$ cat src/rtl/image_stream_reader_if.sv
// Beat stream from the image reader to the BNN input layer.
// Rev 1.0
`default_nettype none

interface image_stream_reader_if #(
   parameter int WORD_W = 8
);
   logic [WORD_W-1:0] out_data;
   logic              out_valid;
   logic              out_ready;
   logic              out_last;

   modport master (
      output out_data,
      output out_valid,
      output out_last,
      input  out_ready
   );

   modport slave (
      input  out_data,
      input  out_valid,
      input  out_last,
      output out_ready
   );
endinterface

`default_nettype wire

$ cat src/rtl/image_stream_reader.sv
// +--------------------------------------------------------------------+
// | image_stream_reader: snapshots the 28x28 image, releases the buffer |
// | and streams WORD_W-pixel beats downstream.            Rev 1.0      |
// +--------------------------------------------------------------------+
`default_nettype none

module image_stream_reader #(
   parameter  int TOTAL_PIXELS = 784,
   parameter  int WORD_W       = 8,
   localparam int BEATS        = TOTAL_PIXELS / WORD_W,
   localparam int IDX_W        = (BEATS > 1) ? $clog2(BEATS) : 1
) (
   input  logic                    clk,
   input  logic                    rst,
   input  logic [TOTAL_PIXELS-1:0] img_bits_i,
   input  logic                    img_full_i,
   input  logic                    start_i,
   input  logic                    abort_i,
   output logic                    clear_req_o,
   output logic                    busy_o,
   output logic                    done_o,
   output logic                    err_start_o,
   output logic [IDX_W-1:0]        beat_idx_o,
   image_stream_reader_if.master   out_if
);

   if ((TOTAL_PIXELS % WORD_W) != 0) begin : g_bad_word_w
      $fatal(1, "image_stream_reader: WORD_W must divide TOTAL_PIXELS");
   end

   localparam logic [IDX_W-1:0] LAST_IDX = IDX_W'(BEATS - 1);

   typedef enum logic [1:0] {
      S_IDLE    = 2'd0,
      S_CAPTURE = 2'd1,
      S_STREAM  = 2'd2
   } state_t;

   state_t                         state_q;
   logic [BEATS-1:0][WORD_W-1:0]   shadow_q;
   logic [IDX_W-1:0]               beat_idx_q;
   logic                           out_valid_q;
   logic                           clear_req_q;
   logic                           done_q;
   logic                           err_start_q;
   logic                           w_xfer;

   assign w_xfer = out_valid_q && out_if.out_ready;

   // Shadow is viewed as an array of beats so the payload mux is a plain index.
   always_ff @(posedge clk) begin
      if (rst) begin
         state_q     <= S_IDLE;
         shadow_q    <= '0;
         beat_idx_q  <= '0;
         out_valid_q <= 1'b0;
         clear_req_q <= 1'b0;
         done_q      <= 1'b0;
         err_start_q <= 1'b0;
      end else begin
         clear_req_q <= 1'b0;
         done_q      <= 1'b0;
         err_start_q <= 1'b0;
         case (state_q)
            S_IDLE: begin
               if (start_i) begin
                  if (img_full_i) begin
                     shadow_q    <= img_bits_i;
                     beat_idx_q  <= '0;
                     clear_req_q <= 1'b1;
                     state_q     <= S_CAPTURE;
                  end else begin
                     err_start_q <= 1'b1;
                  end
               end
            end
            S_CAPTURE: begin
               beat_idx_q <= '0;
               if (abort_i) begin
                  state_q <= S_IDLE;
               end else begin
                  state_q     <= S_STREAM;
                  out_valid_q <= 1'b1;
               end
            end
            S_STREAM: begin
               if (abort_i) begin
                  state_q     <= S_IDLE;
                  out_valid_q <= 1'b0;
                  beat_idx_q  <= '0;
               end else if (w_xfer) begin
                  if (beat_idx_q == LAST_IDX) begin
                     state_q     <= S_IDLE;
                     out_valid_q <= 1'b0;
                     beat_idx_q  <= '0;
                     done_q      <= 1'b1;
                  end else begin
                     beat_idx_q <= beat_idx_q + IDX_W'(1);
                  end
               end
            end
            default: begin
               state_q     <= S_IDLE;
               out_valid_q <= 1'b0;
               beat_idx_q  <= '0;
            end
         endcase
      end
   end

   assign out_if.out_data  = out_valid_q ? shadow_q[beat_idx_q] : '0;
   assign out_if.out_valid = out_valid_q;
   assign out_if.out_last  = out_valid_q && (beat_idx_q == LAST_IDX);
   assign clear_req_o      = clear_req_q;
   assign busy_o           = (state_q != S_IDLE);
   assign done_o           = done_q;
   assign err_start_o      = err_start_q;
   assign beat_idx_o       = beat_idx_q;

`ifndef SYNTHESIS
   logic              chk_stall_q;
   logic [WORD_W-1:0] chk_data_q;

   always_ff @(posedge clk) begin
      if (rst) begin
         chk_stall_q <= 1'b0;
         chk_data_q  <= '0;
      end else begin
         chk_stall_q <= out_valid_q && !out_if.out_ready && !abort_i;
         chk_data_q  <= out_if.out_data;
         assert (int'(beat_idx_q) < BEATS)
            else $error("beat_idx out of range");
         assert (!(chk_stall_q && out_valid_q) || (out_if.out_data == chk_data_q))
            else $error("out_data changed during stall");
         assert (!clear_req_q || (state_q == S_CAPTURE))
            else $error("clear_req outside CAPTURE");
      end
   end
`endif

endmodule

`default_nettype wire

$ cat src/flat_wrapper.sv
// flat-port wrapper written by rule: the top's interface ports become plain ports
module image_stream_reader_flat 
#(
   parameter  int TOTAL_PIXELS = 784,
   parameter  int WORD_W       = 8,
   localparam int BEATS        = TOTAL_PIXELS / WORD_W,
   localparam int IDX_W        = (BEATS > 1) ? $clog2(BEATS) : 1
)
  (clk, rst, img_bits_i, img_full_i, start_i, abort_i, clear_req_o, busy_o, done_o, err_start_o, beat_idx_o, out_if_out_data, out_if_out_valid, out_if_out_last, out_if_out_ready);
  image_stream_reader_if #(.WORD_W(WORD_W)) out_if_i ();
  input  logic clk;
  input  logic rst;
  input  logic [TOTAL_PIXELS-1:0] img_bits_i;
  input  logic img_full_i;
  input  logic start_i;
  input  logic abort_i;
  output logic clear_req_o;
  output logic busy_o;
  output logic done_o;
  output logic err_start_o;
  output logic [IDX_W-1:0] beat_idx_o;
  output wire logic [$bits(out_if_i.out_data)-1:0] out_if_out_data;
  output wire logic [$bits(out_if_i.out_valid)-1:0] out_if_out_valid;
  output wire logic [$bits(out_if_i.out_last)-1:0] out_if_out_last;
  input wire logic [$bits(out_if_i.out_ready)-1:0] out_if_out_ready;
  assign out_if_out_data = out_if_i.out_data;
  assign out_if_out_valid = out_if_i.out_valid;
  assign out_if_out_last = out_if_i.out_last;
  assign out_if_i.out_ready = out_if_out_ready;
  image_stream_reader #(.TOTAL_PIXELS(TOTAL_PIXELS), .WORD_W(WORD_W)) u_core (.clk(clk), .rst(rst), .img_bits_i(img_bits_i), .img_full_i(img_full_i), .start_i(start_i), .abort_i(abort_i), .clear_req_o(clear_req_o), .busy_o(busy_o), .done_o(done_o), .err_start_o(err_start_o), .beat_idx_o(beat_idx_o), .out_if(out_if_i));
endmodule
$ cat config.mk
export PLATFORM = ihp-sg13g2
export DESIGN_NAME = image_stream_reader_flat
export DESIGN_NICKNAME = d
export VERILOG_FILES = /design/src/rtl/image_stream_reader_if.sv /design/src/rtl/image_stream_reader.sv /design/src/flat_wrapper.sv
export SDC_FILE = /design/constraint.sdc
export NUM_CORES = 2
export LEC_CHECK = 0
export ABC_AREA = 1
export BUFFER_PORTS_ARGS = -buffer_cell sg13g2_buf_2
export CORE_ASPECT_RATIO = 1.25
export CORE_MARGIN = 30
export CORE_UTILIZATION = 60
export DETAILED_ROUTE_END_ITERATION = 16
export PLACE_DENSITY = 0.87
export SLEW_MARGIN = 5
export SYNTH_ARGS = -nofsm -noshare
export SYNTH_HDL_FRONTEND = slang
export SYNTH_SLANG_ARGS = --single-unit
$ cat constraint.sdc
create_clock -name clk -period 3.1 [get_ports clk]
set_input_delay 0.62 -clock clk [delete_from_list [all_inputs] [get_ports clk]]
set_output_delay 0.62 -clock clk [all_outputs]
set_load 0.1 [all_outputs]
$ cat ihp-sg13g2_excerpts/config.mk
# Excerpt of ihp-sg13g2/config.mk
# The design's config.mk overrides what is set with ?=.
export DONT_USE_CELLS += \
sg13g2_lgcp_1 \
sg13g2_sighold \
sg13g2_slgcp_1 \
sg13g2_dfrbp_2
export IO_PLACER_V ?= Metal2
export IO_PLACER_H ?= Metal3
export MIN_ROUTING_LAYER    ?= Metal2
export MAX_ROUTING_LAYER    ?= Metal5
$ cat ihp-sg13g2_excerpts/tech.lef
# Excerpt of ihp-sg13g2/lef/sg13g2_tech.lef
LAYER Metal2
  TYPE ROUTING ;
  DIRECTION VERTICAL ;
  PITCH 0.48 ;
  WIDTH 0.20 ;
END Metal2
LAYER Metal3
  TYPE ROUTING ;
  DIRECTION HORIZONTAL ;
  PITCH 0.42 ;
  WIDTH 0.20 ;
END Metal3
LAYER Metal4
  TYPE ROUTING ;
  DIRECTION VERTICAL ;
  PITCH 0.48 ;
  WIDTH 0.20 ;
END Metal4
LAYER Metal5
  TYPE ROUTING ;
  DIRECTION HORIZONTAL ;
  PITCH 0.42 ;
  WIDTH 0.20 ;
END Metal5
# Excerpt of ihp-sg13g2/lef/sg13g2_stdcell.lef
SITE CoreSite
  CLASS CORE ;
  SIZE 0.48 BY 3.78 ;
END CoreSite
$ cat ihp-sg13g2_excerpts/setRC.tcl
# Excerpt of ihp-sg13g2/setRC.tcl
# kohm/um and pF/um, for estimates until the routed wires are extracted.
set_layer_rc -layer Metal2 -resistance 2.53519E-03 -capacitance 1.69121E-04
set_layer_rc -layer Metal3 -resistance 1.54329E-03 -capacitance 1.82832E-04
set_layer_rc -layer Metal4 -resistance 6.31424E-04 -capacitance 1.66454E-04
set_layer_rc -layer Metal5 -resistance 6.84051E-04 -capacitance 8.57431E-05
set_wire_rc -signal -resistance 2.07259E-03 -capacitance 1.73072E-04
set_wire_rc -clock -resistance 2.48603E-03 -capacitance 1.44812E-04
$ cat ihp-sg13g2_excerpts/cells.lib
/* Excerpt of the cell library that the flow read, with its values unchanged. Cells: for some kinds
   of gate, the type with the most instances after synthesis. Some cells of the worst setup path
   after synthesis are included. Delay tables are given for some arcs of that path. Everything else
   is left out. */
/* ihp-sg13g2/lib/sg13g2_stdcell_typ_1p20V_25C.lib */
library (sg13g2_stdcell_typ_1p20V_25C) {
  delay_model : table_lookup;
  capacitive_load_unit (1,pf);
  leakage_power_unit : "1pW";
  time_unit : "1ns";
  voltage_unit : "1V";
  nom_temperature : 25;
  nom_voltage : 1.2;
  operating_conditions (sg13g2_stdcell_typ_1p20V_25C) {
    process : 1;
    temperature : 25;
    voltage : 1.2;
  }
  lu_table_template (TIMING_DELAY_7x7ds1) {
    variable_1 : input_net_transition;
    variable_2 : total_output_net_capacitance;
  }
  cell (sg13g2_a21oi_1) {
    area : 9.072;
    cell_leakage_power : 114.477;
    pin (Y) {
      direction : "output";
      function : "!((A1*A2)+B1)";
    }
    pin (A1) {
      direction : "input";
      capacitance : 0.00301392;
    }
    pin (A2) {
      direction : "input";
      capacitance : 0.00304949;
    }
    pin (B1) {
      direction : "input";
      capacitance : 0.00287829;
    }
  }
  cell (sg13g2_a21oi_2) {
    area : 14.5152;
    pin (Y) {
      direction : "output";
      function : "!((A1*A2)+B1)";
      timing () {
        related_pin : "A2";
        timing_sense : negative_unate;
        timing_type : combinational;
        cell_rise (TIMING_DELAY_7x7ds1) {
          index_1 ("0.0186, 0.0966, 0.174, 0.3294, 0.6408, 1.263, 2.5074");
          index_2 ("0.001, 0.0468, 0.078, 0.1296, 0.216, 0.36, 0.6");
          values ( \
            "0.0509954, 0.185723, 0.276053, 0.425305, 0.674506, 1.09062, 1.78287", \
            "0.0785486, 0.218856, 0.309313, 0.458601, 0.708429, 1.12431, 1.81796", \
            "0.0945351, 0.246691, 0.338073, 0.487466, 0.737381, 1.15398, 1.84574", \
            "0.115043, 0.29586, 0.39299, 0.545452, 0.796008, 1.21197, 1.90491", \
            "0.139365, 0.374467, 0.487033, 0.653668, 0.913164, 1.33236, 2.02566", \
            "0.166534, 0.485578, 0.62723, 0.82579, 1.11708, 1.55978, 2.26214", \
            "0.203125, 0.633946, 0.824522, 1.08217, 1.43557, 1.9471, 2.70491" \
          );
        }
      }
    }
    pin (A1) {
      direction : "input";
      capacitance : 0.00581304;
    }
    pin (A2) {
      direction : "input";
      capacitance : 0.00608028;
    }
    pin (B1) {
      direction : "input";
      capacitance : 0.00564011;
    }
  }
  cell (sg13g2_buf_8) {
    area : 23.5872;
    pin (X) {
      direction : "output";
      function : "A";
      timing () {
        related_pin : "A";
        timing_sense : positive_unate;
        timing_type : combinational;
        cell_rise (TIMING_DELAY_7x7ds1) {
          index_1 ("0.0186, 0.0966, 0.174, 0.3294, 0.6408, 1.263, 2.5074");
          index_2 ("0.001, 0.1872, 0.312, 0.5184, 0.864, 1.44, 2.4");
          values ( \
            "0.0558704, 0.128711, 0.172578, 0.244419, 0.365035, 0.565099, 0.898737", \
            "0.0936785, 0.167695, 0.211413, 0.283443, 0.403843, 0.604508, 0.938082", \
            "0.118276, 0.194256, 0.23788, 0.309986, 0.430223, 0.630608, 0.964049", \
            "0.153844, 0.234287, 0.277558, 0.348997, 0.468887, 0.668695, 1.00243", \
            "0.202884, 0.292883, 0.335451, 0.406911, 0.526009, 0.725633, 1.05896", \
            "0.269509, 0.377137, 0.419155, 0.489546, 0.608051, 0.806617, 1.13888", \
            "0.359444, 0.487487, 0.536873, 0.606497, 0.725066, 0.923544, 1.25452" \
          );
        }
      }
    }
    pin (A) {
      direction : "input";
      capacitance : 0.00856578;
    }
  }
  cell (sg13g2_dfrbpq_1) {
    area : 48.9888;
    cell_leakage_power : 510.516;
    pin (Q) {
      direction : "output";
      function : "IQ";
    }
    pin (CLK) {
      direction : "input";
      capacitance : 0.00276968;
    }
    pin (D) {
      direction : "input";
      capacitance : 0.00141962;
    }
    pin (RESET_B) {
      direction : "input";
      capacitance : 0.00508666;
    }
    ff (IQ,IQN) {
      clear : "RESET_B'";
      clocked_on : "CLK";
      next_state : "D";
    }
  }
  cell (sg13g2_inv_1) {
    area : 5.4432;
    cell_leakage_power : 63.0032;
    pin (Y) {
      direction : "output";
      function : "!(A)";
    }
    pin (A) {
      direction : "input";
      capacitance : 0.00286745;
    }
  }
  cell (sg13g2_nand2_1) {
    area : 7.2576;
    cell_leakage_power : 81.2456;
    pin (Y) {
      direction : "output";
      function : "!(A*B)";
    }
    pin (A) {
      direction : "input";
      capacitance : 0.00288593;
    }
    pin (B) {
      direction : "input";
      capacitance : 0.00297812;
    }
  }
  cell (sg13g2_nand3_1) {
    area : 9.072;
    pin (Y) {
      direction : "output";
      function : "!(A*B*C)";
      timing () {
        related_pin : "C";
        timing_sense : negative_unate;
        timing_type : combinational;
        cell_rise (TIMING_DELAY_7x7ds1) {
          index_1 ("0.0186, 0.0966, 0.174, 0.3294, 0.6408, 1.263, 2.5074");
          index_2 ("0.001, 0.0234, 0.039, 0.0648, 0.108, 0.18, 0.3");
          values ( \
            "0.0313866, 0.0958941, 0.139441, 0.211636, 0.330721, 0.53022, 0.861751", \
            "0.0617536, 0.139592, 0.184045, 0.255866, 0.375537, 0.575159, 0.906614", \
            "0.0792797, 0.175198, 0.224006, 0.298042, 0.417999, 0.617091, 0.948859", \
            "0.102656, 0.231595, 0.291776, 0.376799, 0.503878, 0.705288, 1.03718", \
            "0.132787, 0.314283, 0.394878, 0.504831, 0.656829, 0.876483, 1.21634", \
            "0.167397, 0.421963, 0.536974, 0.685804, 0.887002, 1.15827, 1.54223", \
            "0.202573, 0.555001, 0.719473, 0.935239, 1.21367, 1.58174, 2.07117" \
          );
        }
      }
    }
    pin (A) {
      direction : "input";
      capacitance : 0.00287977;
    }
    pin (B) {
      direction : "input";
      capacitance : 0.00300949;
    }
    pin (C) {
      direction : "input";
      capacitance : 0.00297917;
    }
  }
  cell (sg13g2_o21ai_1) {
    area : 9.072;
    cell_leakage_power : 126.64;
    pin (Y) {
      direction : "output";
      function : "!((A1+A2)*B1)";
    }
    pin (A1) {
      direction : "input";
      capacitance : 0.00337155;
    }
    pin (A2) {
      direction : "input";
      capacitance : 0.0033406;
    }
    pin (B1) {
      direction : "input";
      capacitance : 0.00320963;
    }
  }
}
# ---- Cells and area after synthesis, for the excerpt's cell types
# cell_type count area_um2
set synth_cell_usage {}
lappend synth_cell_usage {a21oi_1 1006 9126.4}
lappend synth_cell_usage {o21ai_1 945 8573.0}
lappend synth_cell_usage {inv_1 799 4349.1}
lappend synth_cell_usage {dfrbpq_1 797 39044.1}
lappend synth_cell_usage {nand2_1 358 2598.2}
lappend synth_cell_usage {nand3_1 242 2195.4}
lappend synth_cell_usage {buf_8 37 872.7}
lappend synth_cell_usage {a21oi_2 9 130.6}
lappend synth_cell_usage {{other types (22)} 785 7344.7}
lappend synth_cell_usage {total 4978 74234.4}

# ---- Worst setup path after synthesis, arc by arc
# No wires, ideal clock.
dict set report synth_path_start {
  kind {flip-flop to output port}
  launch_clk_at_ns 0.0000
}
# cell_type pins edge_in_out input_slew_ns load_pF cell_delay_ns
set synth_path_arcs {}
lappend synth_path_arcs {dfrbpq_1 CLK->Q rise->rise 0.0000 0.1087 0.4492}
lappend synth_path_arcs {buf_8 A->X rise->rise 0.4451 0.0375 0.1885}
lappend synth_path_arcs {inv_8 A->Y rise->fall 0.0497 0.0168 0.0278}
lappend synth_path_arcs {buf_16 A->X fall->fall 0.0180 0.0299 0.0680}
lappend synth_path_arcs {nor2_2 B->Y fall->rise 0.0216 0.0146 0.0735}
lappend synth_path_arcs {buf_8 A->X rise->rise 0.0790 0.0697 0.1124}
lappend synth_path_arcs {buf_16 A->X rise->rise 0.0496 0.1590 0.1025}
lappend synth_path_arcs {buf_16 A->X rise->rise 0.0539 0.0357 0.0799}
lappend synth_path_arcs {nand2_2 A->Y rise->fall 0.0245 0.0029 0.0335}
lappend synth_path_arcs {nand3_1 C->Y fall->rise 0.0242 0.0031 0.0398}
lappend synth_path_arcs {nand3_1 B->Y rise->fall 0.0359 0.0060 0.0896}
lappend synth_path_arcs {a21oi_2 A2->Y fall->rise 0.0759 0.0060 0.0862}
lappend synth_path_arcs {nand2_2 B->Y rise->fall 0.0553 0.0028 0.0490}
lappend synth_path_arcs {nand2_1 A->Y fall->rise 0.0274 0.0057 0.0390}
lappend synth_path_arcs {nand2_2 A->Y rise->fall 0.0429 0.0058 0.0456}
lappend synth_path_arcs {nor2_2 A->Y fall->rise 0.0362 0.1000 0.3352}
dict set report synth_capture {
  arrival_time_ns 1.8197
  t_required_ns 2.4800
  path_slack_ns 0.6603
}

==> results.sh <==
export IMPL_run_status="finished with violations"
export IMPL_violations="max-fanout violations"
export IMPL_clockPowerShare_pct=34.8
export IMPL_area_delta_synth_final_pct=26.6
export IMPL_yosys_register_bits=797
export IMPL_cts_hold_buffers=0
export IMPL_detailed_place_hpwl_um=191000
export IMPL_arrival_ns=2.34
export IMPL_end_kind="output port"
export IMPL_setup_violations_final=0
export IMPL_p_sw_mw=4.76
export IMPL_detail_route_wirelength_um=235000
export IMPL_post_synth_instance_area_um2=74200
export IMPL_n_tap_cell=0
export IMPL_cts_max_path_bufs=3
export IMPL_fanout_violations=1
export IMPL_clk_insertion_delay_late_ns=0.35
export IMPL_antenna_found_initial=1
export IMPL_design_area_um2=94000
export IMPL_switching_share_pct=18.0
export IMPL_layout_min_cycle_time_ns=2.96
export IMPL_effective_utilization_at_floorplan_pct=60.7
export IMPL_transition_time_of_the_tightest_slew_check_pin_ns=0.613
export IMPL_drtPass1Iterations=5
export IMPL_avgViaCountPerCell=6.24
export IMPL_yosysSeqAreaShare_pct=52.6
export IMPL_worstSetupPathType="reg -> out"
export IMPL_dpl_instance_area_um2=88000
export IMPL_grt_first_pass_wirelength_um=327000
export IMPL_timing_fmax_ghz=0.338
export IMPL_row_count=103
export IMPL_detailroute_via_count=43400
export IMPL_power_per_cell_area_nw_per_um2=281
export IMPL_maximum_fanout_encountered_on_the_critical_timing_path=8
export IMPL_most_common_cell_after_layout_fill_and_taps_aside="sg13g2_a21oi_1"
export IMPL_wl_on_metal2_um=110000
export IMPL_tritoncts_clock_tree="done"
export IMPL_finalWeightedCongestion=0.635
export IMPL_power_leakage_nw=2440
export IMPL_globalRouteOverflowTotal=0
export IMPL_setup_crit_start_kind="register"
export IMPL_worst_ir_drop_vdd_v=0.0104
export IMPL_route_detailed_drc=0
export IMPL_grt_util_all_layers_pct=17.2
export IMPL_power_sequential_fraction_pct=57.2
export IMPL_metal3_length_um=93700
export IMPL_layout_cells_most_common_list="sg13g2_a21oi_1, sg13g2_o21ai_1, sg13g2_buf_2"
export IMPL_placeableCoreArea_um2=122000
export IMPL_clock_root_buffer="sg13g2_buf_16"
export IMPL_post_synth_num_cell_types=30
export IMPL_vias_in_the_first_global_route=39800
export IMPL_hold_class="reg -> reg"
export IMPL_height_of_the_die_um=453
export IMPL_report_final_hold_viol_count=0
export IMPL_max_cap_viol_count=0
export IMPL_num_io_pins=811
export IMPL_synthesis_area_per_instance_um2=14.9
export IMPL_slew_headroom_pct=75.5
export IMPL_die_width_um=375
export IMPL_worst_setup_skew_after_layout_ns=0.00580
export IMPL_cts_sinks=797
export IMPL_number_of_buffers_created_by_cts=117
export IMPL_min_period_over_period_pct=95.5
export IMPL_final_max_slew_viol_count=0
export IMPL_syn_inst=4978
export IMPL_worst_endpoint_required_ns=2.48
export IMPL_routedWlPerCell_um=33.8
export IMPL_post_route_cells_drive_above_1_share_pct=16.0
export IMPL_drt_first_iter_violations=4748
export IMPL_detailroute_wirelength_metal4_um=30000
export IMPL_detail_route_antenna_nets=0
export IMPL_dieArea_um2=170000
export IMPL_nNetsFinal=7731
export IMPL_buffer_ports_inserted=810
export IMPL_combinationalPowerShare_pct=8.0
export IMPL_synth_warning_count=1
export IMPL_htree_levels=4
export IMPL_clkTransAtPathRegs_ns=0.03
export IMPL_worst_hold_slack_ns=0.287
export IMPL_internal_power_mw=21.7
export IMPL_maximum_number_of_pins_on_one_net_before_global_route_repair=17
## registers in the layout, summed over array words and instances, names as in the netlist
signal / count
u_core.clear_req_o: 1
u_core.state_q: 2
u_core.out_if.out_valid: 1
u_core.shadow_q: 784
u_core.beat_idx_o: 7
u_core.err_start_o: 1
u_core.done_o: 1
## Yosys cell counts, drive strengths merged
| cell type | number | area (um^2) |
|---|---|---|
| a21oi | 1015 | 9260 |
| o21ai | 945 | 8570 |
| inv | 809 | 4450 |
| dfrbpq | 797 | 39000 |
| buf | 413 | 4700 |
| nand2 | 383 | 2870 |
| nand3 | 242 | 2200 |
| nor2 | 239 | 1770 |
| nor3 | 63 | 586 |
| a22oi | 47 | 510 |
| nor2b | 14 | 142 |
| nand3b | 4 | 50.8 |
| nand2b | 2 | 18.1 |
| a221oi | 1 | 14.5 |
| nand4 | 1 | 10.9 |
| nor4 | 1 | 10.9 |
| tiehi | 1 | 7.26 |
| xnor2 | 1 | 14.5 |
## power by group through the flow
stage | registers [mW] | logic (mW) | clock network (mW)
global placement | 15.2 | 1.91 | 0
finish | 15.1 | 2.11 | 9.20
CTS | 15.1 | 2.03 | 9.16
global route | 15.2 | 2.31 | 9.50
detailed placement | 15.2 | 1.98 | 0
floorplan | 15.1 | 1.16 | 0
## critical path, cell delays in order, from the launching register on
cell and delay (ns):
sg13g2_dfrbpq_2 0.26, sg13g2_nand2_2 0.09, sg13g2_inv_4 0.12, sg13g2_buf_8 0.12, sg13g2_buf_2 0.15, sg13g2_buf_1 0.16, sg13g2_a22oi_1 0.15, sg13g2_o21ai_1 0.20
sg13g2_nor2_1 0.12, sg13g2_nand2_1 0.05, sg13g2_nand3_1 0.16, sg13g2_nor2b_1 0.13, sg13g2_nor2_2 0.13, sg13g2_buf_16 0.13
## cell families after synthesis
kind of cell / Yosys count / synth area share [%]
AOI/OAI and AO/OA: 2008 / 24.7
xor gates and xnor gates: 1 / 0.0196
buffers and inverters: 1222 / 12.3
DFF: 797 / 52.6
other: 1 / 0.00978
and+or+nand+nor: 949 / 10.3
## area by class of cell
type | instances | area, um^2
Antenna cell | 1 | 5.44
Inverter | 809 | 4450
Timing Repair Buffer | 1461 | 12800
Multi-Input combinational cell | 2958 | 26000
Fill cell | 5025 | 28200
Sequential cell | 797 | 39000
Clock buffer | 130 | 5880
Tie cell | 797 | 5780
## repair_timing
action / CTS / global route
setup endpoints to repair: 8 / 8
resized for setup: 12 / 37
cloned: 0 / 0
pin swaps: 1 / 9
setup buffers: 0 / 1
## per-stage QoR
step	util [%]	total power [mW]	setup WS, ns	setup TNS [ns]	cells
4_1_cts	76.8	26.3	0.00459	0	6951
6_report	76.9	26.4	0.139	0	6953
3_3_place_gp	72.0	17.1	0.352	0	6821
3_5_place_dp	72.0	17.2	0.259	0	6821
2_1_floorplan	-	16.3	0.660	0	5774
5_1_grt	76.9	27.0	-0.00615	-0.00615	6953
## worst paths after layout
path / startpoint / endpoint / slack [ns] / depth (start not counted)
worst max-delay path: u_core.beat_idx_o[0] / out_if_out_data[6] / 0.14 / 13
worst max register to register: u_core.state_q[0] / u_core.shadow_q[323] / 0.97 / 8
worst min-delay path: u_core.shadow_q[781] / u_core.shadow_q[781] / 0.29 / 2
worst min register to register: u_core.shadow_q[781] / u_core.shadow_q[781] / 0.29 / 2
## per-layer routing
layer | global-route usage, % | share of wire [%] | up-vias
Metal1 | - | - | 20200
Metal2 | 43.5 | 47 | 20000
Metal3 | 24.6 | 40 | 3131
Metal4 | 3.17 | 13 | 69
Metal5 | 0.107 | 0.39 | -
Power figures use the tool's default switching activity.
